### src/rtl/button_event_decoder.sv
// button_event_decoder: conditions a raw, bouncing push-button into a clean
// debounced level plus single-cycle press / release / click / long-press strobes.
// Pipeline: 2-FF synchronizer -> debounce filter -> press-classification FSM.
module button_event_decoder #(
    parameter int DEBOUNCE_CYCLES   = 1000000,
    parameter int LONG_PRESS_CYCLES = 50000000,
    parameter bit BTN_ACTIVE_LOW    = 1'b0
) (
    input  logic clk,
    input  logic rst,
    input  logic btn_in,
    output logic btn_level,
    output logic press_pulse,
    output logic release_pulse,
    output logic click_pulse,
    output logic long_press_pulse
);

    localparam int DEB_W  = $clog2(DEBOUNCE_CYCLES) + 1;
    localparam int HOLD_W = $clog2(LONG_PRESS_CYCLES) + 1;

    localparam logic [DEB_W-1:0]  DEB_LAST  = DEB_W'(DEBOUNCE_CYCLES - 1);
    localparam logic [HOLD_W-1:0] HOLD_LAST = HOLD_W'(LONG_PRESS_CYCLES - 1);

    // The released pin level equals BTN_ACTIVE_LOW (high when active-low).
    localparam logic PIN_IDLE = BTN_ACTIVE_LOW;

    typedef enum logic [1:0] {
        IDLE,
        PRESSED,
        LONG
    } state_t;

    logic sync1_q, sync1_d;
    logic sync2_q, sync2_d;
    logic raw;

    logic             level_q, level_d;
    logic [DEB_W-1:0] deb_cnt_q, deb_cnt_d;
    logic             accept;
    logic             rise;
    logic             fall;

    state_t            state_q, state_d;
    logic [HOLD_W-1:0] hold_cnt_q, hold_cnt_d;
    logic              press_q, press_d;
    logic              release_q, release_d;
    logic              click_q, click_d;
    logic              long_q, long_d;

    // Synchronizer next-state: two flops in series, then polarity normalisation.
    always_comb begin
        sync1_d = btn_in;
        sync2_d = sync1_q;
        raw     = sync2_q ^ BTN_ACTIVE_LOW;
    end

    // Synchronizer registers; reset loads the released pin level.
    always_ff @(posedge clk) begin
        if (rst) begin
            sync1_q <= PIN_IDLE;
            sync2_q <= PIN_IDLE;
        end else begin
            sync1_q <= sync1_d;
            sync2_q <= sync2_d;
        end
    end

    // Debounce: accept a new level only after DEBOUNCE_CYCLES consecutive differing samples.
    always_comb begin
        level_d   = level_q;
        deb_cnt_d = deb_cnt_q;
        accept    = 1'b0;
        if (raw == level_q) begin
            deb_cnt_d = '0;
        end else if (deb_cnt_q == DEB_LAST) begin
            level_d   = raw;
            deb_cnt_d = '0;
            accept    = 1'b1;
        end else begin
            deb_cnt_d = deb_cnt_q + DEB_W'(1);
        end
        rise = accept & raw;
        fall = accept & ~raw;
    end

    // Debounce registers.
    always_ff @(posedge clk) begin
        if (rst) begin
            level_q   <= 1'b0;
            deb_cnt_q <= '0;
        end else begin
            level_q   <= level_d;
            deb_cnt_q <= deb_cnt_d;
        end
    end

    // Classification FSM: strobes are decided on the same edge the debounced level
    // changes, so each strobe lines up with the first cycle of the new level.
    // A release on the long-threshold edge is checked first and therefore wins.
    always_comb begin
        state_d    = state_q;
        hold_cnt_d = hold_cnt_q;
        press_d    = 1'b0;
        release_d  = 1'b0;
        click_d    = 1'b0;
        long_d     = 1'b0;
        unique case (state_q)
            IDLE: begin
                if (rise) begin
                    press_d    = 1'b1;
                    hold_cnt_d = '0;
                    state_d    = PRESSED;
                end
            end
            PRESSED: begin
                if (fall) begin
                    release_d = 1'b1;
                    click_d   = 1'b1;
                    state_d   = IDLE;
                end else if (hold_cnt_q == HOLD_LAST) begin
                    long_d  = 1'b1;
                    state_d = LONG;
                end else begin
                    hold_cnt_d = hold_cnt_q + HOLD_W'(1);
                end
            end
            LONG: begin
                // hold_cnt is frozen here so it can never wrap on very long holds.
                if (fall) begin
                    release_d = 1'b1;
                    state_d   = IDLE;
                end
            end
            default: begin
                state_d = IDLE;
            end
        endcase
    end

    // FSM state, hold counter and registered strobes.
    always_ff @(posedge clk) begin
        if (rst) begin
            state_q    <= IDLE;
            hold_cnt_q <= '0;
            press_q    <= 1'b0;
            release_q  <= 1'b0;
            click_q    <= 1'b0;
            long_q     <= 1'b0;
        end else begin
            state_q    <= state_d;
            hold_cnt_q <= hold_cnt_d;
            press_q    <= press_d;
            release_q  <= release_d;
            click_q    <= click_d;
            long_q     <= long_d;
        end
    end

    assign btn_level        = level_q;
    assign press_pulse      = press_q;
    assign release_pulse    = release_q;
    assign click_pulse      = click_q;
    assign long_press_pulse = long_q;

endmodule

### config.mk
export PLATFORM = asap7
export DESIGN_NAME = button_event_decoder
export DESIGN_NICKNAME = d
export VERILOG_FILES = /design/src/rtl/button_event_decoder.sv
export SDC_FILE = /design/constraint.sdc
export NUM_CORES = 1
export LEC_CHECK = 0
export ABC_CLOCK_PERIOD_IN_PS = 390
export BUFFER_PORTS_ARGS = -buffer_cell BUFx4_ASAP7_75t_R
export CAP_MARGIN = 20
export CORE_UTILIZATION = 60
export CORNER = BC
export CTS_CLUSTER_DIAMETER = 15
export DETAILED_ROUTE_END_ITERATION = 8
export GPL_TIMING_DRIVEN = 0
export PLACE_DENSITY = 0.79
export SLEW_MARGIN = 10
export SYNTH_ARGS = -nofsm -noshare
export SYNTH_HDL_FRONTEND = slang
export SYNTH_SLANG_ARGS = --single-unit
### constraint.sdc
# times in ps, capacitances in fF
create_clock -name clk -period 390 [get_ports clk]
set_input_delay 58.5 -clock clk [delete_from_list [all_inputs] [get_ports clk]]
set_output_delay 58.5 -clock clk [all_outputs]
set_load 1 [all_outputs]
Yosys cells after proc, flatten, opt, wreduce, memory -nomap -nowiden
Cells that the tools add are included.

Output and inout port bits: 5. Logic and storage cells: 54. Bits in registers: 57.

Bitwise logic cells: 7. Reductions and logical operators: 11. Equal/unequal tests: 10. Mux-type cells: 14. $add $sub $neg: 2.

Operators by type and width (count): $mux 27 (3); $pmux 27 s2 (1); $add 27x1->27 const B (1); $eq 27x26->1 const B (1); $add 21x1->21 const B (1); $eq 21x20->1 const B (1); $mux 2 (4); $ne 2x2->1 const B (4); $reduce_or 2->1 (4); $pmux 2 s3 (1); $reduce_or 3->1 (2); $mux 1 (5); $not 1->1 (5); $reduce_and 4->1 (1); $ne 3x3->1 const B (1); $reduce_and 3->1 (1); $and 1x1->1 (2); $eq 2x1->1 const B (1); $eq 2x2->1 const B (1); $logic_not 2->1 (1); $reduce_and 2->1 (1); $reduce_bool 2->1 (1); $eq 1x1->1 (1).

Logic depth before layout (Yosys ltp)
Gate-level depths: netlist of the first run.

Depth in word-level cells: 6. Mapped depth: 10. Mapped depth without buffers: 7.

Worst setup path before layout of the first run
No wires, ideal clock.

Path kind: register -> register. Start point: register hold_cnt_q[1]. End point: register hold_cnt_q[26]. Library setup time: 7.4 ps. Cell stages (with the launch flop): 8. Arrival: 293.9 ps. Buffers on the path: 0. Path slack: 88.7 ps. Required time: 382.6 ps. Cells stage by stage: DFFHQNx1 > OR4x2 > OR5x2 > OR5x1 > OR4x2 > OR5x1 > AO21x1 > OA21x2.

Word-level cells in the longest chain between the ends: 4. Elaborated cells on any way between the ends: 7.

RTL lines: from (decl) (line 45) `logic [HOLD_W-1:0] hold_cnt_q, hold_cnt_d;`; from (signal assigned) (line 152) `hold_cnt_q <= hold_cnt_d;`; $add 27x1->27 (line 125) `hold_cnt_d = hold_cnt_q + HOLD_W'(1);`; $mux 27 (line 121) `end else if (hold_cnt_q == HOLD_LAST) begin`; $mux 27 (line 117) `if (fall) begin`; $pmux 27 s2 (line 108) `unique case (state_q)`.

Parallel ways exist; a longest one is shown, timed or not. The select of a mux whose other input is x is not followed. A chain may end at the register's enable or synchronous reset.

Worst setup path after layout of the first run
Ends and elaborated chain as after synthesis.

==> results of run 1 <==
-- cell families after synthesis --
group	after synthesis
xor+xnor	5
flops	57
compound gates	63
buf+inv	47
simple gates	138
-- cell type report --
type / instances / area (um^2) / share of cell area
tap: 58 / 1.69 / 0.0386
sequential: 57 / 16.6 / 0.379
inverter: 36 / 1.57 / 0.0359
multi-input combinational: 206 / 20.9 / 0.476
timing repair buffer: 6 / 0.612 / 0.0140
clock buffer: 14 / 1.50 / 0.0342
buffer: 11 / 0.933 / 0.0213
clock inverter: 1 / 0.0729 / 0.00166
-- registers in the layout, summed over array words and instances, names as in the netlist --
register	flops
btn_level	1
click_pulse	1
deb_cnt_q	21
hold_cnt_q	27
long_press_pulse	1
press_pulse	1
raw	1
release_pulse	1
state_q	2
sync1_q	1
-- per-stage QoR --
stage               setup slack [ps]  hold slack, ps  cells  power [mW]
floorplan                       88.7            32.7    310       0.251
global placement                74.9            33.7    374       0.253
detailed placement              73.5            33.5    374       0.253
CTS                             73.3            25.9    389       0.413
global route                    65.5            24.9    389       0.422
finish                          71.1            26.2    389       0.413
-- layout by cell type, fill, tap and decap left out, types with 5 or more instances in the layout --
master and instances:
DFFHQNx1 57, INVx1 36, AND3x1 23, NAND2x1 21, BUFx2 19, OAI21x1 18, OR4x1 17, AO21x1 16
OR3x1 13, OR2x2 13, AND2x2 13, OR5x1 10, NOR2x1 10, OA21x2 10, AO32x1 6, BUFx4 6
OR3x2 5
-- Yosys cell counts --
master / number / area share
AND5x1: 3 / 0.0087
DFFHQNx1: 57 / 0.42
XOR2x2: 3 / 0.012
OR3x1: 13 / 0.028
BUFx6f: 1 / 0.0036
BUFx2: 8 / 0.015
OA21x2: 10 / 0.026
NAND3x1: 1 / 0.0040
AO22x1: 1 / 0.0033
OR5x2: 1 / 0.0033
XNOR2x2: 2 / 0.0080
AND2x2: 13 / 0.028
INVx1: 36 / 0.039
AOI211x1: 4 / 0.017
OR4x2: 3 / 0.0087
AND4x1: 4 / 0.010
OA211x2: 4 / 0.012
OR4x1: 17 / 0.043
OR5x1: 10 / 0.029
BUFx3: 1 / 0.0022
AO21x1: 16 / 0.035
OR3x2: 5 / 0.013
NOR2x1: 10 / 0.022
OR3x4: 1 / 0.0033
AO32x1: 6 / 0.017
AOI21x1: 4 / 0.012
NAND2x1: 21 / 0.046
AND3x1: 23 / 0.050
OAI21x1: 18 / 0.052
BUFx4f: 1 / 0.0029
OR2x2: 13 / 0.028
-- routing by layer --
| layer | global-route usage | routed length (um) | up-vias | share of wire |
|---|---|---|---|---|
| M1 | - | - | 1136 | - |
| M2 | 0.205 | 290 | 1511 | 0.45 |
| M3 | 0.154 | 298 | 116 | 0.46 |
| M4 | 0.0286 | 53 | 14 | 0.081 |
| M5 | 0.0189 | 8 | 0 | 0.012 |
| M6 | 0 | 0 | 0 | 0 |
| M7 | 0 | 0 | - | 0 |
-- worst min path at each step --
stage	from	endpoint	slack, ps	cells past startpoint
5_1_grt	rst	raw	25	2
6_report	rst	raw	26	2
3_5_place_dp	sync1_q	raw	33	1
4_1_cts	rst	deb_cnt_q[5]	26	2
2_1_floorplan	sync1_q	raw	33	1
3_3_place_gp	sync1_q	raw	34	1
-- power by group through the flow --
stage	Clock, mW	Sequential, mW	Combinational [mW]
4_1_cts	0.169	0.228	0.0157
6_report	0.168	0.228	0.0158
5_1_grt	0.177	0.228	0.0164
3_5_place_dp	0	0.237	0.0156
3_3_place_gp	0	0.237	0.0155
2_1_floorplan	0	0.237	0.0140
-- worst max-delay path, delay by kind of cell, from the launching register on --
family             cells  cell delay, ps
AOI/OAI and AO/OA      2              39
DFF                    1              54
and+or+nand+nor        5             221
==> results.yml, run 1 <==
sta:
  maxSlewHeadroom: 0.730
  fmax_mhz: 3140
  period_share: 0.818
  hold_viol: 0
  rsz0062_at_grt: "false"
  setup-tns-final_ps: 0
  layout_min_cycle_time_ps: 319
  finClkSkew_ps: 4.32
  finalSetupViolCount: 0
  worstMarginPinSlew_ps: 86.4
  finalMaxSlewViolations: 0
power_and_ir_drop:
  clkPwrFrac: 0.408
  seq_power_share: 0.553
  cellPowerDensity_nw_per_um2: 9410
  switchingPower_mw: 0.0913
  combPwrFrac: 0.038
  peakVddDrop_mv: 2.55
  leakage_nw: 26.8
  intPower_mw: 0.321
  p_sw_frac: 0.221
worst_setup_path:
  endpoint_kind: "flip-flop"
  ff2ff_path_depth: 7
  cp.arrival_ps: 361
  crit_fanout: 7
  cp-start-kind: "flip-flop"
  worstSetupStartpoint: "hold_cnt_q[1]"
  reg2reg_slack_ps: 71
  r2r_end: "hold_cnt_q[26]"
  critical_path.max_stage_delay_ps: 54
  crit_chain: "OR4x2, OR5x2, OR5x1, OR4x2, OR5x1, AO21x1, OA21x2"
  r2r-start: "hold_cnt_q[1]"
  cp-endpoint: "hold_cnt_q[26]"
  path_class: "reg -> reg"
  cp_data_required_time_ps: 432
  cp_slowest_cell: "DFFHQNx1"
floorplanning:
  die_y_um: 10.2
  die-area_um2: 103
  die_w_um: 10.2
  placementRows: 29
  initial_core_util: 0.631
  ios: 8
  core_area_um2: 63.4
yosys:
  synth_comb_area_leader: "simple AND/OR/NAND/NOR gates"
  syn_avg_cell_area_um2: 0.129
  synth_warnings: 1
  synth-adder-area-share: 0
  seq_area_frac_synth: 0.416
  synth_compound_area_frac: 0.175
  netlist_instances: 310
  synth_fp_nets: 313
  synthSimpleGateAreaFrac: 0.327
  netlist-cell-type-count: 31
  yosys_register_bits: 57
  syn_area_um2: 40.0
  synth-xor-area-share: 0.0201
clock_network:
  cts_hold_buf: 0
  clk_pin_slew_ps: 21
  cts_tree: "built"
  ctsResizeCount: 0
  clock_latency_ps: 45
  root_buffer: "BUFx2"
  postCtsSetupBuffers: 0
  ctsLongestPathBuffers: 2
  cts_max_level: 3
  cts_buffers: 9
  clock_sinks: 57
grt:
  grt_pass1_vias: 2493
  grt_usage: 0.0831
  gr-total-overflow: 0
  grt_pass1_wl_um: 1090
  grt_max_degree: 11
run_status:
  outcome: "completed"
hold_path:
  hold_path.class: "in -> reg"
final_layout:
  final_area_um2: 43.9
  layout-drive-gt1-share: 0.263
  postLayoutCoreUtil: 0.692
  area_growth_pct: 9.70
  finalNetCount: 330
  nFillCells: 365
  n_antenna_cell: 0
detailed_routing:
  ant_nets: 0
  num_vias: 2777
  drt_first_pass_iters: 3
  drc: 0
  viasPerCell: 7.14
  wirelength_um: 651
  routedWlPerCell_um: 1.67
  drtIter0Drc: 63
placement:
  dpl.hpwl_um: 467
  place_congestion: 0.528
  portBuffers: 6
  place_area_um2: 42.3
run:
  drv_cap: 0
(Power assumes the default switching activity.)
==> run 2, diff against run 1 <==
--- a/config.mk
+++ b/config.mk
@@ -5,15 +5,15 @@
 export SDC_FILE = /design/constraint.sdc
 export NUM_CORES = 1
 export LEC_CHECK = 0
-export ABC_CLOCK_PERIOD_IN_PS = 390
+export ABC_CLOCK_PERIOD_IN_PS = 279
 export BUFFER_PORTS_ARGS = -buffer_cell BUFx4_ASAP7_75t_R
 export CAP_MARGIN = 20
-export CORE_UTILIZATION = 60
+export CORE_UTILIZATION = 56
 export CORNER = BC
 export CTS_CLUSTER_DIAMETER = 15
 export DETAILED_ROUTE_END_ITERATION = 8
 export GPL_TIMING_DRIVEN = 0
-export PLACE_DENSITY = 0.79
+export PLACE_DENSITY = 0.78
 export SLEW_MARGIN = 10
 export SYNTH_ARGS = -nofsm -noshare
 export SYNTH_HDL_FRONTEND = slang
==> constraint.sdc (replaced) <==
# times in ps, capacitances in fF
create_clock -name clk -period 279 [get_ports clk]
set_input_delay 41.85 -clock clk [delete_from_list [all_inputs] [get_ports clk]]
set_output_delay 41.85 -clock clk [all_outputs]
set_load 1 [all_outputs]
==> run 2 against run 1 <==
Against the previous run: non-clock buffer count is 19 higher; critical path depth is 2 higher; setup slack worse by 66 ps; routed wire length is 2.6% higher; combinational power is 58% higher.
==> results.yml, run 2 (synthesized netlist as in run 1, its figures left out) <==
sta:
  rsz0062_at_grt: "true"
  finalSetupViolCount: 0
  period_share: 0.980
  layout_min_cycle_time_ps: 273
  maxSlewHeadroom: 0.721
  worstMarginPinSlew_ps: 89.4
  finalMaxSlewViolations: 0
  finClkSkew_ps: 4.09
  fmax_mhz: 3660
  timing.final.ws_setup_ps: 5.53
  hold_viol: 0
clock_network:
  cts_hold_buf: 0
  clock_sinks: 57
  cts_tree: "built"
  root_buffer: "BUFx2"
  ctsLongestPathBuffers: 2
  clk_pin_slew_ps: 23
  cts_max_level: 3
  cts_buffers: 9
  clock_latency_ps: 45
final_layout:
  multi_input_area_um2: 20.9
  n_antenna_cell: 0
  nFillCells: 358
  final_cells: 413
  biggestRegsByFlops: "hold_cnt_q (27), deb_cnt_q (21), state_q (2)"
  top_register: "hold_cnt_q"
  final_cell_mix: "56 x DFFHQNx1, 36 x INVx1, 24 x BUFx3"
  largest_reg_flops: 27
  finalNetCount: 349
  layout_commonest_cell: "DFFHQNx1"
  layout-drive-gt1-share: 0.308
  area_growth_pct: 15.2
  seq_area_um2: 16.6
detailed_routing:
  drc: 0
  ant_nets: 0
  num_vias: 2904
  routedWlPerCell_um: 1.62
  drt_first_pass_iters: 4
  viasPerCell: 7.03
  wirelength_um: 668
  drtIter0Drc: 47
floorplanning:
  die-area_um2: 109
  initial_core_util: 0.567
  die_w_um: 10.5
  placementRows: 31
  core_area_um2: 70.5
  ios: 8
  die_y_um: 10.5
run:
  drv_cap: 0
placement:
  dp.cells: 378
  portBuffers: 6
  dpl.hpwl_um: 462
  dp_slack_ps: -22.9
  place_congestion: 0.540
worst_setup_path:
  cp_data_required_time_ps: 315
  reg2reg_slack_ps: 6
  path_class: "reg -> reg"
  path_buf_inv: 2
  crit_fanout: 6
  cp_common_cell: "BUFx3"
  ff2ff_path_depth: 9
  cp_top_family: "simple AND/OR/NAND/NOR gates"
  cp_slowest_cell: "DFFHQNx1"
  endpoint_kind: "flip-flop"
  cp.arrival_ps: 309
  r2r_end: "hold_cnt_q[6]"
  crit_chain: "OR4x2, BUFx3, OR4x1, OR5x1, OA211x2, AOI211x1, BUFx3, AO21x1, OA21x2"
  critical_path.max_stage_delay_ps: 47
  cp-start-kind: "flip-flop"
  r2r-start: "hold_cnt_q[2]"
hold_path:
  holdPathEnd: "raw"
  holdPathStages: 2
  hp-start: "rst"
  hold_path.class: "in -> reg"
power_and_ir_drop:
  leakage_nw: 30.0
  peakVddDrop_mv: 4.32
  cellPowerDensity_nw_per_um2: 13700
  power_mw: 0.632
grt:
  grt_usage: 0.0766
  gr-total-overflow: 0
  grt_pass1_vias: 2608
  grt_max_degree: 11
  grt_pass1_wl_um: 1090
run_status:
  outcome: "completed"
run 2: changes by cell type in the layout (fill, tap and decap cells not counted), sizes merged:
cell,before,now
BUF,31,50
INV,37,38
run 2: layout make-up:
type,instances,share of cell area
inverters,36,0.0342
repair buffers,27,0.0531
flip-flops and latches,57,0.361
clock inverters,2,0.00316
well taps,62,0.0392
multi-input cells,206,0.453
clock buffers,14,0.0405
plain buffers,9,0.0161
run 2: what timing repair did:
item | 4_1_cts | 5_1_grt
pin swaps | 12 | 11
gates cloned | 0 | 1
setup buffers | 14 | 6
setup endpoints to repair | 17 | 22
gates resized for setup | 1 | 1
run 2: per-stage QoR:
stage | hold slack [ps] | setup TNS (ps) | util | instance area [um^2]
floorplan | 32.7 | -19.6 | - | 40.1
global placement | 33.0 | -247 | 0.603 | 42.5
detailed placement | 33.5 | -266 | 0.603 | 42.5
CTS | 7.50 | -13.1 | 0.649 | 45.8
global route | 5.43 | -0.230 | 0.654 | 46.1
finish | 9.01 | 0 | 0.654 | 46.1
run 2: how the worst max path moves through the flow:
stage / startpoint / endpoint / slack [ps] / cells past startpoint
after CTS: hold_cnt_q[0] / hold_cnt_q[26] / -7 / 8
after floorplan: hold_cnt_q[0] / hold_cnt_q[26] / -10 / 8
after global routing: hold_cnt_q[2] / hold_cnt_q[20] / -0.1 / 9
after global placement: hold_cnt_q[0] / hold_cnt_q[26] / -23 / 8
after detailed placement: hold_cnt_q[0] / hold_cnt_q[26] / -23 / 8
final: hold_cnt_q[2] / hold_cnt_q[6] / 6 / 9
run 2: where the power goes:
part | internal, mW | switching, mW
registers | 0.313 | 0.00551
logic | 0.0126 | 0.0123
clock network | 0.170 | 0.119
total | 0.496 | 0.136
run 2: layer usage:
layer  routed length [um]  GRT usage
M2                    269      0.175
M3                    335      0.153
M4                     53     0.0253
M5                      9     0.0195
M6                      0          0
M7                      0          0
==> run 3, diff against run 2 <==
--- a/config.mk
+++ b/config.mk
@@ -10,6 +10,7 @@
 export CAP_MARGIN = 20
 export CORE_UTILIZATION = 56
 export CORNER = BC
+export CTS_BUF_LIST = BUFx16f_ASAP7_75t_R
 export CTS_CLUSTER_DIAMETER = 15
 export DETAILED_ROUTE_END_ITERATION = 8
 export GPL_TIMING_DRIVEN = 0
==> run 3 against run 2 <==
Against the previous run: final cell count shrank 0.24%; setup slack got worse by 0.65 ps; count of clock-buffer cells in the layout shrank 4; combinational power about the same; maximum frequency is 0.24% lower; design area up 3.2%; non-clock buffer count down 1; sequential share of layout area down 1.1 points; register-to-register slack about the same; critical path type unchanged; critical endpoint is now hold_cnt_q[16]; largest cell class unchanged; largest power group is now clock.
==> results.yml, run 3 (synthesized netlist as in run 1, its figures left out) <==
run_status:
  outcome: "completed"
placement:
  dpl.hpwl_um: 462
  dp.cells: 378
  place_congestion: 0.540
  portBuffers: 6
clock_network:
  cts_hold_buf: 0
  cts_max_level: 3
  clock_latency_ps: 36
  clk_pin_slew_ps: 8
  ctsLongestPathBuffers: 2
  clock_sinks: 57
  cts_tree: "built"
  cts_buffers: 9
  root_buffer: "BUFx16f"
detailed_routing:
  drt_first_pass_iters: 4
  wirelength_um: 679
  ant_nets: 0
  viasPerCell: 7.10
  num_vias: 2926
  routedWlPerCell_um: 1.65
  drc: 0
  drtIter0Drc: 58
floorplanning:
  die-area_um2: 109
  initial_core_util: 0.567
  die_w_um: 10.5
  ios: 8
  die_y_um: 10.5
  placementRows: 31
  core_area_um2: 70.5
worst_setup_path:
  r2r-start: "hold_cnt_q[2]"
  crit_fanout: 7
  cp_slowest_cell: "DFFHQNx1"
  cp_common_cell: "BUFx3"
  critical_path_depth: 9
  cp-start-kind: "flip-flop"
  cp_data_required_time_ps: 304
  worstSetupStartpoint: "hold_cnt_q[2]"
  crit_chain: "OR4x2, BUFx3, OR4x1, OR5x1, OA211x2, AOI211x1, BUFx3, AO21x1, AO22x1"
  cp_top_family: "simple AND/OR/NAND/NOR gates"
  reg2reg_slack_ps: 5
  critical_path.max_stage_delay_ps: 43
  path_buf_inv: 2
  r2r_end: "hold_cnt_q[16]"
  path_class: "reg -> reg"
  endpoint_kind: "flip-flop"
  cp-endpoint: "hold_cnt_q[16]"
  cp.arrival_ps: 299
  ff2ff_path_depth: 9
final_layout:
  top_register: "hold_cnt_q"
  postLayoutCoreUtil: 0.675
  final_cell_mix: "56 x DFFHQNx1, 37 x INVx1, 23 x BUFx3, 23 x AND3x1, 21 x NAND2x1"
  area_growth_pct: 18.9
  final_cells: 412
  finalNetCount: 348
  biggestRegsByFlops: "hold_cnt_q (27), deb_cnt_q (21), state_q (2)"
  layout-drive-gt1-share: 0.303
  nFillCells: 350
  n_antenna_cell: 0
  layout_commonest_cell: "DFFHQNx1"
  largest_reg_flops: 27
power_and_ir_drop:
  seq_power_share: 0.388
  switchingPower_mw: 0.172
  intPower_mw: 0.663
  peakVddDrop_mv: 5.80
  cellPowerDensity_nw_per_um2: 17500
  combPwrFrac: 0.030
  leakage_nw: 31.6
  clkPwrFrac: 0.582
  p_sw_frac: 0.206
sta:
  period_share: 0.983
  finClkSkew_ps: 2.67
  setup-tns-final_ps: 0
  holdWs_ps: 20.5
  finalSetupViolCount: 0
  rsz0062_at_grt: "false"
  finalMaxSlewViolations: 0
  layout_min_cycle_time_ps: 274
  hold_viol: 0
  fmax_mhz: 3650
  worstMarginPinSlew_ps: 89.6
  maxSlewHeadroom: 0.720
grt:
  grt_usage: 0.0783
  grt_pass1_vias: 2651
  gr-total-overflow: 0
  grt_max_degree: 11
  grt_pass1_wl_um: 1130
hold_path:
  hold_path.class: "in -> reg"
run:
  drv_cap: 0
run 3: cell count changes in the layout (fill, tap and decap cells not counted):
cell,before,now
INVx2,0,3
BUFx24,1,0
BUFx3,24,23
BUFx12,3,0
BUFx2,15,5
BUFx16f,0,10
INVx1,36,37
run 3: power by group through the flow:
stage / sequential, mW / combinational [mW] / clock [mW]
final: 0.324 / 0.0251 / 0.485
after CTS: 0.324 / 0.0245 / 0.487
after global placement: 0.332 / 0.0219 / 0
after detailed placement: 0.332 / 0.0221 / 0
after floorplan: 0.331 / 0.0197 / 0
after global routing: 0.324 / 0.0260 / 0.498
run 3: worst register-to-register path, stage by stage (launching register included):
cell and delay (ps):
DFFHQNx1 43, OR4x2 37, BUFx3 16, OR4x1 25, OR5x1 33, OA211x2 32, AOI211x1 23, BUFx3 22
AO21x1 15, AO22x1 17
run 3: routing by layer:
| metal | up-vias | wire length, um | global-route usage |
|---|---|---|---|
| M7 | - | 0 | 0 |
| M2 | 1594 | 282 | 0.178 |
| M1 | 1173 | - | - |
| M4 | 18 | 40 | 0.0187 |
| M6 | 0 | 0 | 0 |
| M3 | 141 | 343 | 0.160 |
| M5 | 0 | 13 | 0.0241 |
run 3: what timing repair did:
item / in CTS / in global routing
gates cloned: 0 / 1
pin swaps: 11 / 8
setup endpoints to repair: 18 / 19
resized for setup: 1 / 1
setup buffers: 14 / 5
run 3: cell type report:
| class | instances | area (um^2) | area share |
|---|---|---|---|
| Inverter | 36 | 1.57 | 0.0331 |
| Sequential cell | 57 | 16.6 | 0.350 |
| Buffer | 9 | 0.744 | 0.0156 |
| Tap cell | 62 | 1.81 | 0.0380 |
| Timing Repair Buffer | 26 | 2.36 | 0.0497 |
| Multi-Input combinational cell | 206 | 20.9 | 0.439 |
| Clock buffer | 10 | 3.21 | 0.0674 |
| Clock inverter | 6 | 0.365 | 0.00766 |
run 3: worst min-delay path by stage:
| stage | end | depth (start not counted) | start |
|---|---|---|---|
| CTS | raw | 2 | rst |
| global route | raw | 2 | rst |
| floorplan | raw | 1 | sync1_q |
| finish | raw | 2 | rst |
| detailed placement | raw | 1 | sync1_q |
| global placement | raw | 1 | sync1_q |
run 3: metrics by stage:
stage                     instance area, um^2  power, mW  worst slack, ps
final                                    47.6      0.834             4.87
after detailed placement                 42.5      0.354            -22.9
after CTS                                47.3      0.835            -5.50
after global placement                   42.5      0.353            -22.8
after floorplan                          40.1      0.351            -10.0
after global routing                     47.6      0.848           0.0163
